File: config.mk
export PLATFORM = asap7
export DESIGN_NAME = adc_fifo_packetizer_flat
export DESIGN_NICKNAME = d
export VERILOG_FILES = /design/src/rtl/adc_fifo_packetizer_if.sv /design/src/rtl/adc_fifo_packetizer.sv /design/src/flat_wrapper.sv
export SDC_FILE = /design/constraint.sdc
export NUM_CORES = 1
export LEC_CHECK = 0
export BUFFER_PORTS_ARGS = -buffer_cell BUFx2_ASAP7_75t_R
export CAP_MARGIN = 5
export CORE_MARGIN = 1
export CORE_UTILIZATION = 30
export CORNER = BC
export CTS_CLUSTER_DIAMETER = 10
export DETAILED_ROUTE_END_ITERATION = 10
export PLACE_DENSITY = 0.58
export SETUP_SLACK_MARGIN = 10.0
export SYNTH_ARGS = -nofsm -noshare
export SYNTH_HDL_FRONTEND = slang
export SYNTH_SLANG_ARGS = --single-unit
File: constraint.sdc
# times in ps, capacitances in fF
create_clock -name clk -period 911 [get_ports clk]
set_input_delay 136.65 -clock clk [delete_from_list [all_inputs] [get_ports clk]]
set_output_delay 136.65 -clock clk [all_outputs]
set_load 1 [all_outputs]
File: src/rtl/adc_fifo_packetizer_if.sv
// adc_fifo_packetizer_if: FIFO read port and framed output stream of the packetizer
interface adc_fifo_packetizer_if;
  logic        fifo_empty;
  logic        fifo_aempty;
  logic        fifo_re;
  logic [15:0] fifo_q;
  logic [15:0] out_data;
  logic        out_valid;
  logic        out_ready;
  logic        out_sop;
  logic        out_eop;
  modport master (
    input  fifo_empty, fifo_aempty, fifo_q, out_ready,
    output fifo_re, out_data, out_valid, out_sop, out_eop
  );
  modport slave (
    output fifo_empty, fifo_aempty, fifo_q, out_ready,
    input  fifo_re, out_data, out_valid, out_sop, out_eop
  );
endinterface

File: src/rtl/adc_fifo_packetizer.sv
// adc_fifo_packetizer: drains fixed bursts from the ADC FIFO into header/payload/checksum packets
module adc_fifo_packetizer #(
  parameter int         BURST_LEN  = 64,
  parameter int         RD_LATENCY = 2,
  parameter int         SKID_DEPTH = 4,
  parameter logic [3:0] HDR_TAG    = 4'hA
) (
  input  logic                  clk,
  input  logic                  rst,
  input  logic                  i_enable,
  adc_fifo_packetizer_if.master bus,
  output logic                  o_busy,
  output logic                  o_underrun
);
  localparam int PW = $clog2(SKID_DEPTH);
  localparam int BW = $clog2(BURST_LEN + 1);
  localparam logic [BW-1:0] W_BL   = BW'(BURST_LEN);
  localparam logic [BW-1:0] W_LAST = BW'(BURST_LEN - 1);
  localparam logic [PW+1:0] W_SD   = (PW+2)'(SKID_DEPTH);
  typedef enum logic [1:0] {IDLE, HEADER, PAYLOAD, CHECKSUM} state_t;
  state_t                r_state, w_next;
  logic [11:0]           r_seq;
  logic [15:0]           r_sum;
  logic [BW-1:0]         r_req, r_cnt;
  logic [RD_LATENCY-1:0] r_flight;
  logic [15:0]           r_skid [SKID_DEPTH];
  logic [PW-1:0]         r_wp, r_rp;
  logic [PW:0]           r_occ;
  logic                  r_underrun;
  logic [PW+1:0]         w_credit;
  logic                  w_fetch, w_push, w_hs, w_pop, w_active;
  // credit counts buffered words plus reads whose data is still in the FIFO pipeline
  always_comb begin
    w_credit = (PW+2)'(r_occ);
    for (int i = 0; i < RD_LATENCY; i++) w_credit = w_credit + (PW+2)'(r_flight[i]);
  end
  assign w_active      = r_state == HEADER || r_state == PAYLOAD;
  assign w_fetch       = w_active && r_req < W_BL && w_credit < W_SD;
  assign bus.fifo_re   = w_fetch && !bus.fifo_empty;
  assign w_push        = r_flight[RD_LATENCY-1];
  assign bus.out_valid = r_state == HEADER || r_state == CHECKSUM || (r_state == PAYLOAD && r_occ != '0);
  assign bus.out_sop   = r_state == HEADER;
  assign bus.out_eop   = r_state == CHECKSUM;
  assign w_hs          = bus.out_valid && bus.out_ready;
  assign w_pop         = r_state == PAYLOAD && w_hs;
  assign o_busy        = r_state != IDLE;
  assign o_underrun    = r_underrun;
  always_comb begin
    bus.out_data = r_state == HEADER ? {HDR_TAG, r_seq} :
                   (r_state == PAYLOAD && r_occ != '0) ? r_skid[r_rp] :
                   r_state == CHECKSUM ? r_sum : 16'h0;
    w_next = (r_state == IDLE && i_enable && !bus.fifo_aempty) ? HEADER :
             (r_state == HEADER && w_hs) ? PAYLOAD :
             (w_pop && r_cnt == W_LAST) ? CHECKSUM :
             (r_state == CHECKSUM && w_hs) ? IDLE : r_state;
  end
  always_ff @(posedge clk) begin
    if (rst) begin
      r_state    <= IDLE;
      r_seq      <= '0;
      r_sum      <= '0;
      r_req      <= '0;
      r_cnt      <= '0;
      r_flight   <= '0;
      r_wp       <= '0;
      r_rp       <= '0;
      r_occ      <= '0;
      r_underrun <= 1'b0;
    end else begin
      r_state  <= w_next;
      r_flight <= RD_LATENCY'({r_flight, bus.fifo_re});
      r_occ    <= r_occ + (PW+1)'(w_push) - (PW+1)'(w_pop);
      if (w_push) begin
        r_skid[r_wp] <= bus.fifo_q;
        r_wp         <= r_wp + 1'b1;
      end
      if (w_pop) begin
        r_rp  <= r_rp + 1'b1;
        r_sum <= r_sum + bus.out_data;
        r_cnt <= r_cnt + 1'b1;
      end
      if (bus.fifo_re) r_req <= r_req + 1'b1;
      if (w_fetch && bus.fifo_empty) r_underrun <= 1'b1;
      if (r_state == CHECKSUM && w_hs) r_seq <= r_seq + 1'b1;
      if (r_state == IDLE) begin
        r_sum <= '0;
        r_req <= '0;
        r_cnt <= '0;
      end
    end
  end
endmodule

File: src/flat_wrapper.sv
// flat-port wrapper written by rule: the top's interface ports become plain ports
module adc_fifo_packetizer_flat 
#(
  parameter int         BURST_LEN  = 64,
  parameter int         RD_LATENCY = 2,
  parameter int         SKID_DEPTH = 4,
  parameter logic [3:0] HDR_TAG    = 4'hA
)
  (clk, rst, i_enable, o_busy, o_underrun, bus_fifo_empty, bus_fifo_aempty, bus_fifo_q, bus_out_ready, bus_fifo_re, bus_out_data, bus_out_valid, bus_out_sop, bus_out_eop);
  adc_fifo_packetizer_if bus_i ();
  input  logic clk;
  input  logic rst;
  input  logic i_enable;
  output logic o_busy;
  output logic o_underrun;
  input wire logic [$bits(bus_i.fifo_empty)-1:0] bus_fifo_empty;
  input wire logic [$bits(bus_i.fifo_aempty)-1:0] bus_fifo_aempty;
  input wire logic [$bits(bus_i.fifo_q)-1:0] bus_fifo_q;
  input wire logic [$bits(bus_i.out_ready)-1:0] bus_out_ready;
  output wire logic [$bits(bus_i.fifo_re)-1:0] bus_fifo_re;
  output wire logic [$bits(bus_i.out_data)-1:0] bus_out_data;
  output wire logic [$bits(bus_i.out_valid)-1:0] bus_out_valid;
  output wire logic [$bits(bus_i.out_sop)-1:0] bus_out_sop;
  output wire logic [$bits(bus_i.out_eop)-1:0] bus_out_eop;
  assign bus_i.fifo_empty = bus_fifo_empty;
  assign bus_i.fifo_aempty = bus_fifo_aempty;
  assign bus_i.fifo_q = bus_fifo_q;
  assign bus_i.out_ready = bus_out_ready;
  assign bus_fifo_re = bus_i.fifo_re;
  assign bus_out_data = bus_i.out_data;
  assign bus_out_valid = bus_i.out_valid;
  assign bus_out_sop = bus_i.out_sop;
  assign bus_out_eop = bus_i.out_eop;
  adc_fifo_packetizer #(.BURST_LEN(BURST_LEN), .RD_LATENCY(RD_LATENCY), .SKID_DEPTH(SKID_DEPTH), .HDR_TAG(HDR_TAG)) u_core (.clk(clk), .rst(rst), .i_enable(i_enable), .bus(bus_i), .o_busy(o_busy), .o_underrun(o_underrun));
endmodule
==> key figures, run 1 <==
Run status
  • Run status: finished, final reports clean

Die
  • Number of top-level pins: 44
  • Number of core rows: 67
  • Std-Cell Core Area: 332.1 um2
  • Overall die width: 20.40 um
  • Starting Density: 0.3059
  • Vertical die dimension: 20.40 um
  • Die Area: 416.3 um2

Synth
  • Top_reg_cell synth: DFFHQNx1_ASAP7_75t_R
  • Number of warning messages in the yosys log: 1
  • Number of cells produced by synthesis: 792
  • Netlist area before placement: 101.6 um2
  • Yosys cell types: 44
  • Synthesized flop and latch total: 120
  • Proportion of register bits with asynchronous set or reset after synthesis: 0
  • Avg Cell Area, Syn: 0.1283 um2
  • Syn nets: 816
  • Share of the yosys chip area belonging to registers: 0.3444

Placed design
  • Setup WS pre-CTS: 484.8 ps
  • Number of buffer cells added on primary ports: 43
  • Gp weighted congestion: 0.5805
  • DPL Wire Length: 1.514 mm
  • Cells after DPL: 923

Critical path
  • Highest net fanout along the worst path: 45
  • Data required time at the worst endpoint: 774 ps
  • Worst setup path category: reg2out
  • Cell family with the largest share of critical-path delay: buffers and inverters
  • Critical path, cell by cell: BUFx3 > INVx3 > NAND2x1 > INVx1 > OA211x2 > OA21x2 > NAND2x1 > INVx1 > BUFx2
  • Kind of start point of the critical path: register
  • R2r endpoint: u_core.r_sum[14]$_SDFFE_PP0P_
  • Slowest CP cell: INVx1_ASAP7_75t_R
  • Critical path's largest stage delay: 59 ps
  • Critical path arrival: 351 ps
  • Buffers plus inverters on the worst setup path: 5
  • Kind of end point of the critical path: output port
  • Stages on the worst setup path: 9
  • Register-to-register setup slack: 488 ps
  • Worst Reg-to-Reg Cells: 14

STA
  • Setup TNS Final: 0 ps
  • Final worst slack: 422.9 ps
  • Slew of the pin with the lowest slew margin: 220.8 ps
  • Tmin final: 488.1 ps
  • Final hold viol count: 0
  • Setup Viol. Count Final: 0
  • Part of the cycle the worst path needs: 0.5358
  • Worst Skew: 4.505 ps
  • Slew HR: 0.3100
  • Max Clk Rate: 2.049 GHz
  • Max Transition Viols Final: 0
  • Setup repair after global routing missed its margin: false

Route
  • M3 Wirelength: 941 um
  • First-pass DRT Iterations: 4
  • Routed wire length: 2.125 mm
  • Wirelength per Cell: 2.225 um
  • Number of nets still failing antenna checks after routing: 0
  • M4 wire length: 148 um
  • Initial drt markers: 177
  • Detailed-route vias per instance: 7.304
  • # DRC: 0
  • M2 Wirelength: 994 um
  • Total number of vias: 6975

Clock tree
  • Master cell of the clock root buffer: BUFx4_ASAP7_75t_R
  • Num CTS Buffers: 17
  • Cells resized by post-CTS repair: 0
  • Clock tree from TritonCTS: built
  • Clock latency of the later-clocked register in the worst-skew pair: 62 ps
  • Deepest level of the CTS H-tree: 4
  • Clock Sinks: 120
  • Post-CTS Setup Bufs: 0
  • Maximum clock path buffer count: 2
  • Clock transition at path regs: 12 ps
  • Total of hold buffers inserted after clock tree synthesis: 0

Flow run
  • Number of max-cap violations: 0

Cells and area
  • Most common library cell in the layout ignoring fill and taps: DFFHQNx1_ASAP7_75t_R
  • P&R area growth vs syn: 9.585%
  • Nets: 832
  • Most used cells in the layout excluding fill and tap cells: DFFHQNx1_ASAP7_75t_R, AO21x1_ASAP7_75t_R, NAND2x1_ASAP7_75t_R
  • Final cell utilization of the core: 0.3353
  • Fraction of final layout cells with drive strength greater than 1: 0.3471
  • Antenna diode count: 0
  • Count of non-filler cells in the finished layout: 955

Hold path
  • Number of cells on the worst hold path: 1
  • Startpoint of the worst hold path: u_core.r_flight[0]$_SDFF_PP0_
  • Class of the most critical hold timing path: reg2reg
  • Worst-case hold path end point: u_core.r_flight[1]$_SDFF_PP0_

Power
  • Max IR drop VDD: 0.001643 V
  • Leak pwr: 74.79 nW
  • Power density over the cells: 4889 mW/mm2
  • Overall power: 544.3 uW

Global route
  • Pin count of the biggest net entering global routing: 57
  • Wire length of the first global-routing pass: 3.221 mm
  • Total global routing overflow: 0
  • Overall Global Routing Usage: 0.06253
  • Number of global-route vias before repair: 6078
logic make-up after synthesis:
kind of cell | after synthesis | synth area share
simple gates | 269 | 0.2477
fa+ha+maj | 4 | 0.006601
buf+inv | 107 | 0.06328
flops | 120 | 0.3444
compound gates | 258 | 0.2843
xor+xnor | 34 | 0.05381
how the worst max path moves through the flow:
| stage | from | to |
|---|---|---|
| final | u_core.r_state[0]$_SDFFE_PP0P_ | bus_fifo_re |
| after global routing | u_core.r_state[0]$_SDFFE_PP0P_ | bus_fifo_re |
| after CTS | u_core.r_state[0]$_SDFFE_PP0P_ | bus_fifo_re |
| after detailed placement | register | u_core.r_sum[14]$_SDFFE_PP0P_ |
| after global placement | register | u_core.r_sum[14]$_SDFFE_PP0P_ |
| after floorplan | bus_out_ready | u_core.r_seq[11]$_SDFFE_PP0P_ |
layout make-up:
class                      instances  area [um2]
fill                            1544       220.8
clock inverter                     8       1.006
clock buffer                      24       5.293
tap                              134       3.907
timing repair buffer              45       3.310
sequential                       120       34.99
inverter                          59       2.654
multi-input combinational        565       60.19
state kept, by name, summed over array words and instances, names as in the netlist, named ones only:
name and flops:
u_core.r_wp 2, u_core.r_cnt 7, u_core.r_state 2, u_core.r_skid 64
u_core.r_occ 3, u_core.r_sum 16, u_core.r_rp 2, u_core.r_flight 2
u_core.r_seq 12, u_core.o_underrun 1, u_core.r_req 7
report_power, final:
part           total [mW]  internal (mW)  switching, mW
sequential          0.222          0.214        0.00758
combinational      0.0547         0.0296         0.0251
clock               0.268          0.171         0.0968
total               0.544          0.415          0.129
routing by layer:
metal / share of wire / track usage
M3: 0.44 / 0.1117
M5: 0.019 / 0.01432
M2: 0.47 / 0.1615
M4: 0.070 / 0.01893
M7: 0 / 0
M6: 0 / 0
synthesized netlist by cell type (11+ instances only):
cell                  count  share of area
OA211x2_ASAP7_75t_R      43          0.049
XNOR2x2_ASAP7_75t_R      16          0.025
BUFx2_ASAP7_75t_R        37          0.027
DFFHQNx1_ASAP7_75t_R    120           0.34
AND3x1_ASAP7_75t_R       38          0.033
OR2x2_ASAP7_75t_R        19          0.016
INVx1_ASAP7_75t_R        55          0.024
NAND2x1_ASAP7_75t_R      74          0.064
OAI21x1_ASAP7_75t_R      30          0.034
OR3x1_ASAP7_75t_R        28          0.024
NOR3x1_ASAP7_75t_R       12          0.019
NOR2x1_ASAP7_75t_R       45          0.039
AO32x1_ASAP7_75t_R       11          0.013
AO21x1_ASAP7_75t_R       85          0.073
AND2x2_ASAP7_75t_R       35          0.030
XOR2x2_ASAP7_75t_R       17          0.027
OA21x2_ASAP7_75t_R       54          0.054
through the flow:
step                      hold WS [ps]  instance area, um2
after CTS                        37.19               111.3
after floorplan                  34.29               101.6
after detailed placement         36.98               105.0
after global routing             38.46               111.3
final                            36.69               111.3
after global placement           37.02               105.0
Power figures use the tool's default switching activity.
==> run 2, diff against run 1 <==
- ABC_AREA: not set -> 1
- clock period: 911 -> 465 ps (I/O delays scaled with it)
==> key figures, run 2 <==
Run status
  • Run status: finished, final reports clean (unchanged)

STA
  • Tmin final: 369.4 ps
  • Worst Skew: 6.026 ps (was 4.505 ps)
  • Setup Viol. Count Final: 0 (unchanged)
  • Max Transition Viols Final: 0 (unchanged)
  • Setup TNS Final: 0 ps (unchanged)
  • Setup repair after global routing missed its margin: false (unchanged)
  • Final hold viol count: 0 (unchanged)
  • Final worst slack: 95.58 ps (was 422.9 ps)
  • Max Clk Rate: 2.707 GHz
  • Slew of the pin with the lowest slew margin: 168.1 ps (was 220.8 ps)
  • Part of the cycle the worst path needs: 0.7945
  • Slew HR: 0.4747 (was 0.3100)

Clock tree
  • Post-CTS Setup Bufs: 0 (unchanged)
  • Clock tree from TritonCTS: built (unchanged)
  • Num CTS Buffers: 17 (unchanged)
  • Total of hold buffers inserted after clock tree synthesis: 0 (unchanged)
  • Deepest level of the CTS H-tree: 4 (unchanged)
  • Clock Sinks: 120 (unchanged)
  • Master cell of the clock root buffer: BUFx4_ASAP7_75t_R (unchanged)
  • Maximum clock path buffer count: 2 (unchanged)
  • Clock transition at path regs: 13 ps (was 12 ps)
  • Cells resized by post-CTS repair: 0 (unchanged)
  • Clock latency of the later-clocked register in the worst-skew pair: 65 ps (was 62 ps)

Route
  • Detailed-route vias per instance: 6.491 (was 7.304)
  • Initial drt markers: 158 (was 177)
  • Wirelength per Cell: 1.931 um (was 2.225 um)
  • Routed wire length: 2.084 mm (was 2.125 mm)
  • Total number of vias: 7004 (was 6975)
  • First-pass DRT Iterations: 4 (unchanged)
  • Number of nets still failing antenna checks after routing: 0 (unchanged)
  • # DRC: 0 (unchanged)

Cells and area
  • Nets: 952 (was 832)
  • Largest register by flop count: u_core.r_skid (unchanged)
  • Most common library cell in the layout ignoring fill and taps: INVx1_ASAP7_75t_R (was DFFHQNx1_ASAP7_75t_R)
  • Registers with the most flip-flops: u_core.r_skid: 64 flops, u_core.r_sum: 16 flops, u_core.r_seq: 12 flops (unchanged)
  • Fraction of final layout cells with drive strength greater than 1: 0.2072 (was 0.3471)
  • Most used cells in the layout excluding fill and tap cells: INVx1_ASAP7_75t_R, DFFHQNx1_ASAP7_75t_R, NOR2x1_ASAP7_75t_R (was DFFHQNx1_ASAP7_75t_R, AO21x1_ASAP7_75t_R, NAND2x1_ASAP7_75t_R)
  • P&R area growth vs syn: 9.354% (was 9.585%)
  • Final cell utilization of the core: 0.3315 (was 0.3353)
  • Count of non-filler cells in the finished layout: 1079 (was 955)
  • Antenna diode count: 0 (unchanged)
  • Largest register FFs: 64 (unchanged)

Synth
  • Top_reg_cell synth: DFFHQNx1_ASAP7_75t_R (unchanged)
  • Synthesized flop and latch total: 120 (unchanged)
  • Commonest cells post-synth: INVx1_ASAP7_75t_R, DFFHQNx1_ASAP7_75t_R, NOR2x1_ASAP7_75t_R (was DFFHQNx1_ASAP7_75t_R, AO21x1_ASAP7_75t_R, NAND2x1_ASAP7_75t_R)
  • Avg Cell Area, Syn: 0.1171 um2 (was 0.1283 um2)
  • Portion of synthesized cell area occupied by the leading cell type: 0.3316 (was 0.3444)
  • Syn nets: 925 (was 816)
  • Yosys cell types: 33 (was 44)
  • Share of the yosys chip area belonging to registers: 0.3316 (was 0.3444)
  • Post-synthesis cell type with the largest combined area: DFFHQNx1_ASAP7_75t_R (unchanged)
  • Number of cells produced by synthesis: 901 (was 792)
  • Proportion of register bits with asynchronous set or reset after synthesis: 0 (unchanged)
  • Most numerous cell in the Yosys netlist: INVx1_ASAP7_75t_R (was DFFHQNx1_ASAP7_75t_R)
  • Netlist area before placement: 105.5 um2 (was 101.6 um2)
  • Top cells by area in the synthesized netlist: DFFHQNx1_ASAP7_75t_R, AOI21x1_ASAP7_75t_R, NOR2x1_ASAP7_75t_R, NAND2x1_ASAP7_75t_R, AO21x1_ASAP7_75t_R (was DFFHQNx1_ASAP7_75t_R, AO21x1_ASAP7_75t_R, NAND2x1_ASAP7_75t_R, OA21x2_ASAP7_75t_R, OA211x2_ASAP7_75t_R)
  • Number of warning messages in the yosys log: 1 (unchanged)

Critical path
  • Kind of start point of the critical path: register (unchanged)
  • Data required time at the worst endpoint: 395 ps (was 774 ps)
  • Kind of end point of the critical path: output port (unchanged)
  • Slowest CP cell: BUFx3_ASAP7_75t_R (was INVx1_ASAP7_75t_R)
  • Critical path's largest stage delay: 38 ps (was 59 ps)
  • Highest net fanout along the worst path: 17 (was 45)
  • Worst setup path category: reg2out (unchanged)
  • Critical path arrival: 300 ps (was 351 ps)
  • Worst Reg-to-Reg Cells: 9 (was 14)
  • Critical path, cell by cell: BUFx3 > INVx6 > NOR2x2 > OAI21x1 > BUFx3 > AOI21x1 > OAI21x1 > INVx1 > BUFx2 (was BUFx3 > INVx3 > NAND2x1 > INVx1 > OA211x2 > OA21x2 > NAND2x1 > INVx1 > BUFx2)
  • Register-to-register setup slack: 126 ps (was 488 ps)

Global route
  • Overall Global Routing Usage: 0.06112 (was 0.06253)
  • Total global routing overflow: 0 (unchanged)
  • Pin count of the biggest net entering global routing: 42 (was 57)
  • Wire length of the first global-routing pass: 3.324 mm (was 3.221 mm)
  • Number of global-route vias before repair: 6373 (was 6078)

Placed design
  • Number of buffer cells added on primary ports: 43 (unchanged)
  • Gp weighted congestion: 0.6370 (was 0.5805)
  • Cells after DPL: 1047 (was 923)
  • DPL Wire Length: 1.588 mm (was 1.514 mm)
  • Setup WS pre-CTS: 127.0 ps (was 484.8 ps)

Power
  • Leak pwr: 74.66 nW (was 74.79 nW)
  • Max IR drop VDD: 0.002148 V (was 0.001643 V)
  • Overall power: 1.055 mW (was 544.3 uW)
  • Power density over the cells: 9143 mW/mm2 (was 4889 mW/mm2)

Die
  • Vertical die dimension: 20.76 um (was 20.40 um)
  • Die Area: 430.8 um2 (was 416.3 um2)
  • Number of top-level pins: 44 (unchanged)
  • Std-Cell Core Area: 348.1 um2 (was 332.1 um2)
  • Number of core rows: 69 (was 67)
  • Starting Density: 0.3032 (was 0.3059)
  • Overall die width: 20.76 um (was 20.40 um)

Hold path
  • Number of cells on the worst hold path: 2 (was 1)
  • Class of the most critical hold timing path: in2reg (was reg2reg)

Flow run
  • Number of max-cap violations: 0 (unchanged)
-- run 2: cell types whose count changed after synthesis, moves of 25 or more --
cell	change
NOR2x1_ASAP7_75t_R	+68
AOI21x1_ASAP7_75t_R	+81
OR3x1_ASAP7_75t_R	-28
OAI21x1_ASAP7_75t_R	+25
NAND2x1_ASAP7_75t_R	+25
OA211x2_ASAP7_75t_R	-42
INVx1_ASAP7_75t_R	+78
-- run 2: worst paths after layout --
check                                                     from                       endpoint
worst max-delay path            u_core.r_state[0]$_SDFFE_PP0P_                bus_out_data[5]
worst max register to register  u_core.r_state[0]$_SDFFE_PP0P_  u_core.r_sum[14]$_SDFFE_PP0P_
worst min register to register    u_core.r_req[6]$_SDFFE_PP0P_   u_core.r_req[6]$_SDFFE_PP0P_
worst min-delay path                             bus_fifo_q[1]  u_core.r_skid[3][1]$_DFFE_PP_
-- run 2: worst max-delay path: cells and delay by family (launching register included) --
family	cells	cell delay, ps
AOI/OAI and AO/OA	3	66
buffers and inverters	5	112
DFF	1	36
and+or+nand+nor	1	10
-- run 2: routing by layer --
metal	GRT usage	up-vias	wire length, um
M1	-	2916	-
M2	0.1464	3802	934
M3	0.1151	225	970
M4	0.01660	61	108
M5	0.02078	0	71
M6	0	0	0
M7	0	-	0
-- run 2: power breakdown --
| group | internal [mW] | switching [mW] |
|---|---|---|
| clock network | 0.313 | 0.200 |
| registers | 0.414 | 0.0115 |
| logic | 0.0530 | 0.0631 |
-- run 2: per-stage QoR --
| stage | instance area (um2) | hold slack (ps) |
|---|---|---|
| 4_1_cts | 115.4 | 21.23 |
| 3_5_place_dp | 109.0 | 36.85 |
| 6_report | 115.4 | 23.87 |
| 2_1_floorplan | 105.5 | 35.06 |
| 3_3_place_gp | 109.0 | 36.10 |
| 5_1_grt | 115.4 | 19.71 |
-- run 2: layout make-up --
cell class | count | area [um2]
Clock inverter | 10 | 1.560
Timing Repair Buffer | 50 | 3.747
Tap cell | 138 | 4.024
Multi-Input combinational cell | 600 | 59.91
Clock buffer | 22 | 4.826
Sequential cell | 120 | 34.99
Fill cell | 1652 | 232.7
Inverter | 139 | 6.342
-- run 2: cells by family (layout without fill, tap and decap cells) --
family	after synthesis	count (layout)	synth area share
adder cells (fa/ha/maj)	2	2	0.003868
flip-flops	120	120	0.3316
buffers and inverters	181	221	0.1007
XOR/XNOR	20	20	0.03067
AO/OA/AOI/OAI	282	282	0.2818
AND/OR/NAND/NOR	296	296	0.2513
==> run 3, diff against run 2 <==
- PLACE_DENSITY: 0.58 -> 0.6
- clock period: 465 -> 300 ps (I/O delays scaled with it)
==> key figures, run 3 (synthesis gave the netlist of run 2 again) <==
Power
  • Switching power: 424.5 uW (was 274.2 uW)
  • Max IR drop VDD: 0.004283 V (was 0.002148 V)
  • Power density over the cells: 13720 mW/mm2 (was 9143 mW/mm2)
  • Leak pwr: 82.74 nW (was 74.66 nW)
  • Portion of total power attributed to the clock network: 0.489 (was 0.486)
  • Cell internal power dissipation: 1.240 mW (was 780.9 uW)
  • Combinational cell fraction of total power: 0.114 (was 0.110)
  • Switching Share: 0.2551 (was 0.2599)
  • Sequential group share of total power: 0.397 (was 0.404)

Flow run
  • Number of max-cap violations: 0 (unchanged)

Route
  • Initial drt markers: 127 (was 158)
  • Routed wire length: 2.063 mm (was 2.084 mm)
  • First-pass DRT Iterations: 3 (was 4)
  • Detailed-route vias per instance: 6.332 (was 6.491)
  • Wirelength per Cell: 1.816 um (was 1.931 um)
  • Number of nets still failing antenna checks after routing: 0 (unchanged)
  • # DRC: 0 (unchanged)
  • Total number of vias: 7193 (was 7004)

STA
  • Max Transition Viols Final: 0 (unchanged)
  • Max Clk Rate: 3.566 GHz
  • Setup repair after global routing missed its margin: true (was false)
  • Tmin final: 280.4 ps
  • Slew of the pin with the lowest slew margin: 105.9 ps (was 168.1 ps)
  • Setup Viol. Count Final: 0 (unchanged)
  • Slew HR: 0.6691 (was 0.4747)
  • Worst Skew: 3.878 ps (was 6.026 ps)
  • Final hold viol count: 0 (unchanged)
  • Setup TNS Final: 0 ps (unchanged)
  • Part of the cycle the worst path needs: 0.9347

Cells and area
  • Most common library cell in the layout ignoring fill and taps: INVx1_ASAP7_75t_R (unchanged)
  • Largest register by flop count: u_core.r_skid (unchanged)
  • Most used cells in the layout excluding fill and tap cells: INVx1_ASAP7_75t_R, DFFHQNx1_ASAP7_75t_R, NOR2x1_ASAP7_75t_R (unchanged)
  • P&R area growth vs syn: 14.91% (was 9.354%)
  • Registers with the most flip-flops: u_core.r_skid: 64 flops, u_core.r_sum: 16 flops, u_core.r_seq: 12 flops (unchanged)
  • Count of non-filler cells in the finished layout: 1136 (was 1079)
  • Antenna diode count: 0 (unchanged)
  • Design area: 121.3 um2 (was 115.4 um2)
  • Nets: 1009 (was 952)
  • Fraction of final layout cells with drive strength greater than 1: 0.2575 (was 0.2072)
  • Largest register FFs: 64 (unchanged)

Global route
  • Most heavily used metal layer in global routing: M2 (unchanged)
  • Global routing usage on M4: 0.01362 (was 0.01660)
  • Pin count of the biggest net entering global routing: 33 (was 42)
  • Overall Global Routing Usage: 0.06019 (was 0.06112)
  • Wire length of the first global-routing pass: 3.337 mm (was 3.324 mm)
  • Total global routing overflow: 0 (unchanged)
  • Number of global-route vias before repair: 6705 (was 6373)
  • M2 track demand over resource: 0.1497 (was 0.1464)
  • M3 demand-to-capacity share in global routing: 0.1145 (was 0.1151)

Clock tree
  • Master cell of the clock root buffer: BUFx4_ASAP7_75t_R (unchanged)
  • Clock latency of the later-clocked register in the worst-skew pair: 63 ps (was 65 ps)
  • Clock tree from TritonCTS: built (unchanged)
  • Clock transition at path regs: 12 ps (was 13 ps)
  • Deepest level of the CTS H-tree: 4 (unchanged)
  • Num CTS Buffers: 17 (unchanged)
  • Maximum clock path buffer count: 2 (unchanged)
  • Clock Sinks: 120 (unchanged)

Placed design
  • Cells after DPL: 1072 (was 1047)
  • DPL Wire Length: 1.612 mm (was 1.588 mm)
  • Number of buffer cells added on primary ports: 43 (unchanged)
  • Dpl cell area: 111.7 um2 (was 109.0 um2)
  • Gp weighted congestion: 0.5480 (was 0.6370)

Critical path
  • Highest net fanout along the worst path: 7 (was 17)
  • Slowest CP cell: DFFHQNx2_ASAP7_75t_R (was BUFx3_ASAP7_75t_R)
  • Data required time at the worst endpoint: 255 ps (was 395 ps)
  • CP dominant cell by count: AO21x1_ASAP7_75t_R
  • Worst setup path category: reg2out (unchanged)
  • Critical path arrival: 235 ps (was 300 ps)
  • Critical path's largest stage delay: 54 ps (was 38 ps)
  • Buffers plus inverters on the worst setup path: 3 (was 5)
  • Kind of start point of the critical path: register (unchanged)
  • Kind of end point of the critical path: output port (unchanged)
  • Critical path, cell by cell: BUFx12f > BUFx4f > AO21x1 > AO21x1 > NAND2x1 > AO221x1 > BUFx2 (was BUFx3 > INVx6 > NOR2x2 > OAI21x1 > BUFx3 > AOI21x1 > OAI21x1 > INVx1 > BUFx2)
  • Cell family with the largest share of critical-path delay: flip-flops (was buffers and inverters)

Die
  • Std-Cell Core Area: 348.1 um2 (unchanged)
  • Starting Density: 0.3032 (unchanged)
  • Number of top-level pins: 44 (unchanged)
  • Vertical die dimension: 20.76 um (unchanged)
  • Number of core rows: 69 (unchanged)
  • Overall die width: 20.76 um (unchanged)
  • Die Area: 430.8 um2 (unchanged)

Hold path
  • Class of the most critical hold timing path: in2reg (unchanged)

Run status
  • Run status: finished, final reports clean (unchanged)
-- run 3: cell types whose count changed in the layout (fill, tap and decap cells not counted), sizes merged --
cell  previous run  this run
BUF             72       129
-- run 3: worst paths after layout --
check                                                  start  cells past startpoint                             end  slack (ps)
worst max-delay path                                register                      7                bus_out_data[15]          20
worst min-delay path                          bus_fifo_q[10]                      2  u_core.r_skid[2][10]$_DFFE_PP_           4
worst max register to register                      register                     13    u_core.r_sum[8]$_SDFFE_PP0P_          21
worst min register to register  u_core.r_req[6]$_SDFFE_PP0P_                      1    u_core.r_req[6]$_SDFFE_PP0P_          36
-- run 3: metal layers --
layer / share of wire / wire length, um / vias up
M1: - / - / 3030
M2: 0.46 / 944 / 3902
M3: 0.47 / 962 / 224
M4: 0.054 / 112 / 37
M5: 0.021 / 44 / 0
M6: 0 / 0 / 0
M7: 0 / 0 / -
-- run 3: through the flow --
stage	worst slack [ps]	utilization	power, mW	hold slack (ps)
after CTS	11.62	0.3439	1.672	0.5657
after detailed placement	13.61	0.3208	0.8623	36.34
final	19.59	0.3484	1.664	3.633
after global routing	6.892	0.3484	1.707	0.1945
after global placement	13.40	0.3208	0.8619	36.34
after floorplan	20.72	-	0.8311	35.06
-- run 3: final cells by class --
| cell class | count | area (um2) |
|---|---|---|
| Inverter | 139 | 6.401 |
| Multi-Input combinational cell | 600 | 59.91 |
| Clock inverter | 10 | 1.531 |
| Tap cell | 138 | 4.024 |
| Fill cell | 1676 | 226.8 |
| Sequential cell | 120 | 35.02 |
| Clock buffer | 22 | 5.030 |
| Timing Repair Buffer | 107 | 9.346 |
-- run 3: timing repair --
item | in CTS | in global routing
resized for setup | 6 | 7
pin swaps | 1 | 4
hold buffers | 15 | 0
endpoints found under the setup margin | 6 | 18
cloned | 1 | 0
setup buffers | 1 | 15
endpoints found under the hold margin | 35 | 0
-- run 3: power by group through the flow --
stage | Clock, mW | Sequential [mW] | Combinational, mW
2_1_floorplan | 0 | 0.677 | 0.154
6_report | 0.814 | 0.660 | 0.190
4_1_cts | 0.824 | 0.660 | 0.188
3_3_place_gp | 0 | 0.679 | 0.182
3_5_place_dp | 0 | 0.679 | 0.183
5_1_grt | 0.846 | 0.661 | 0.201
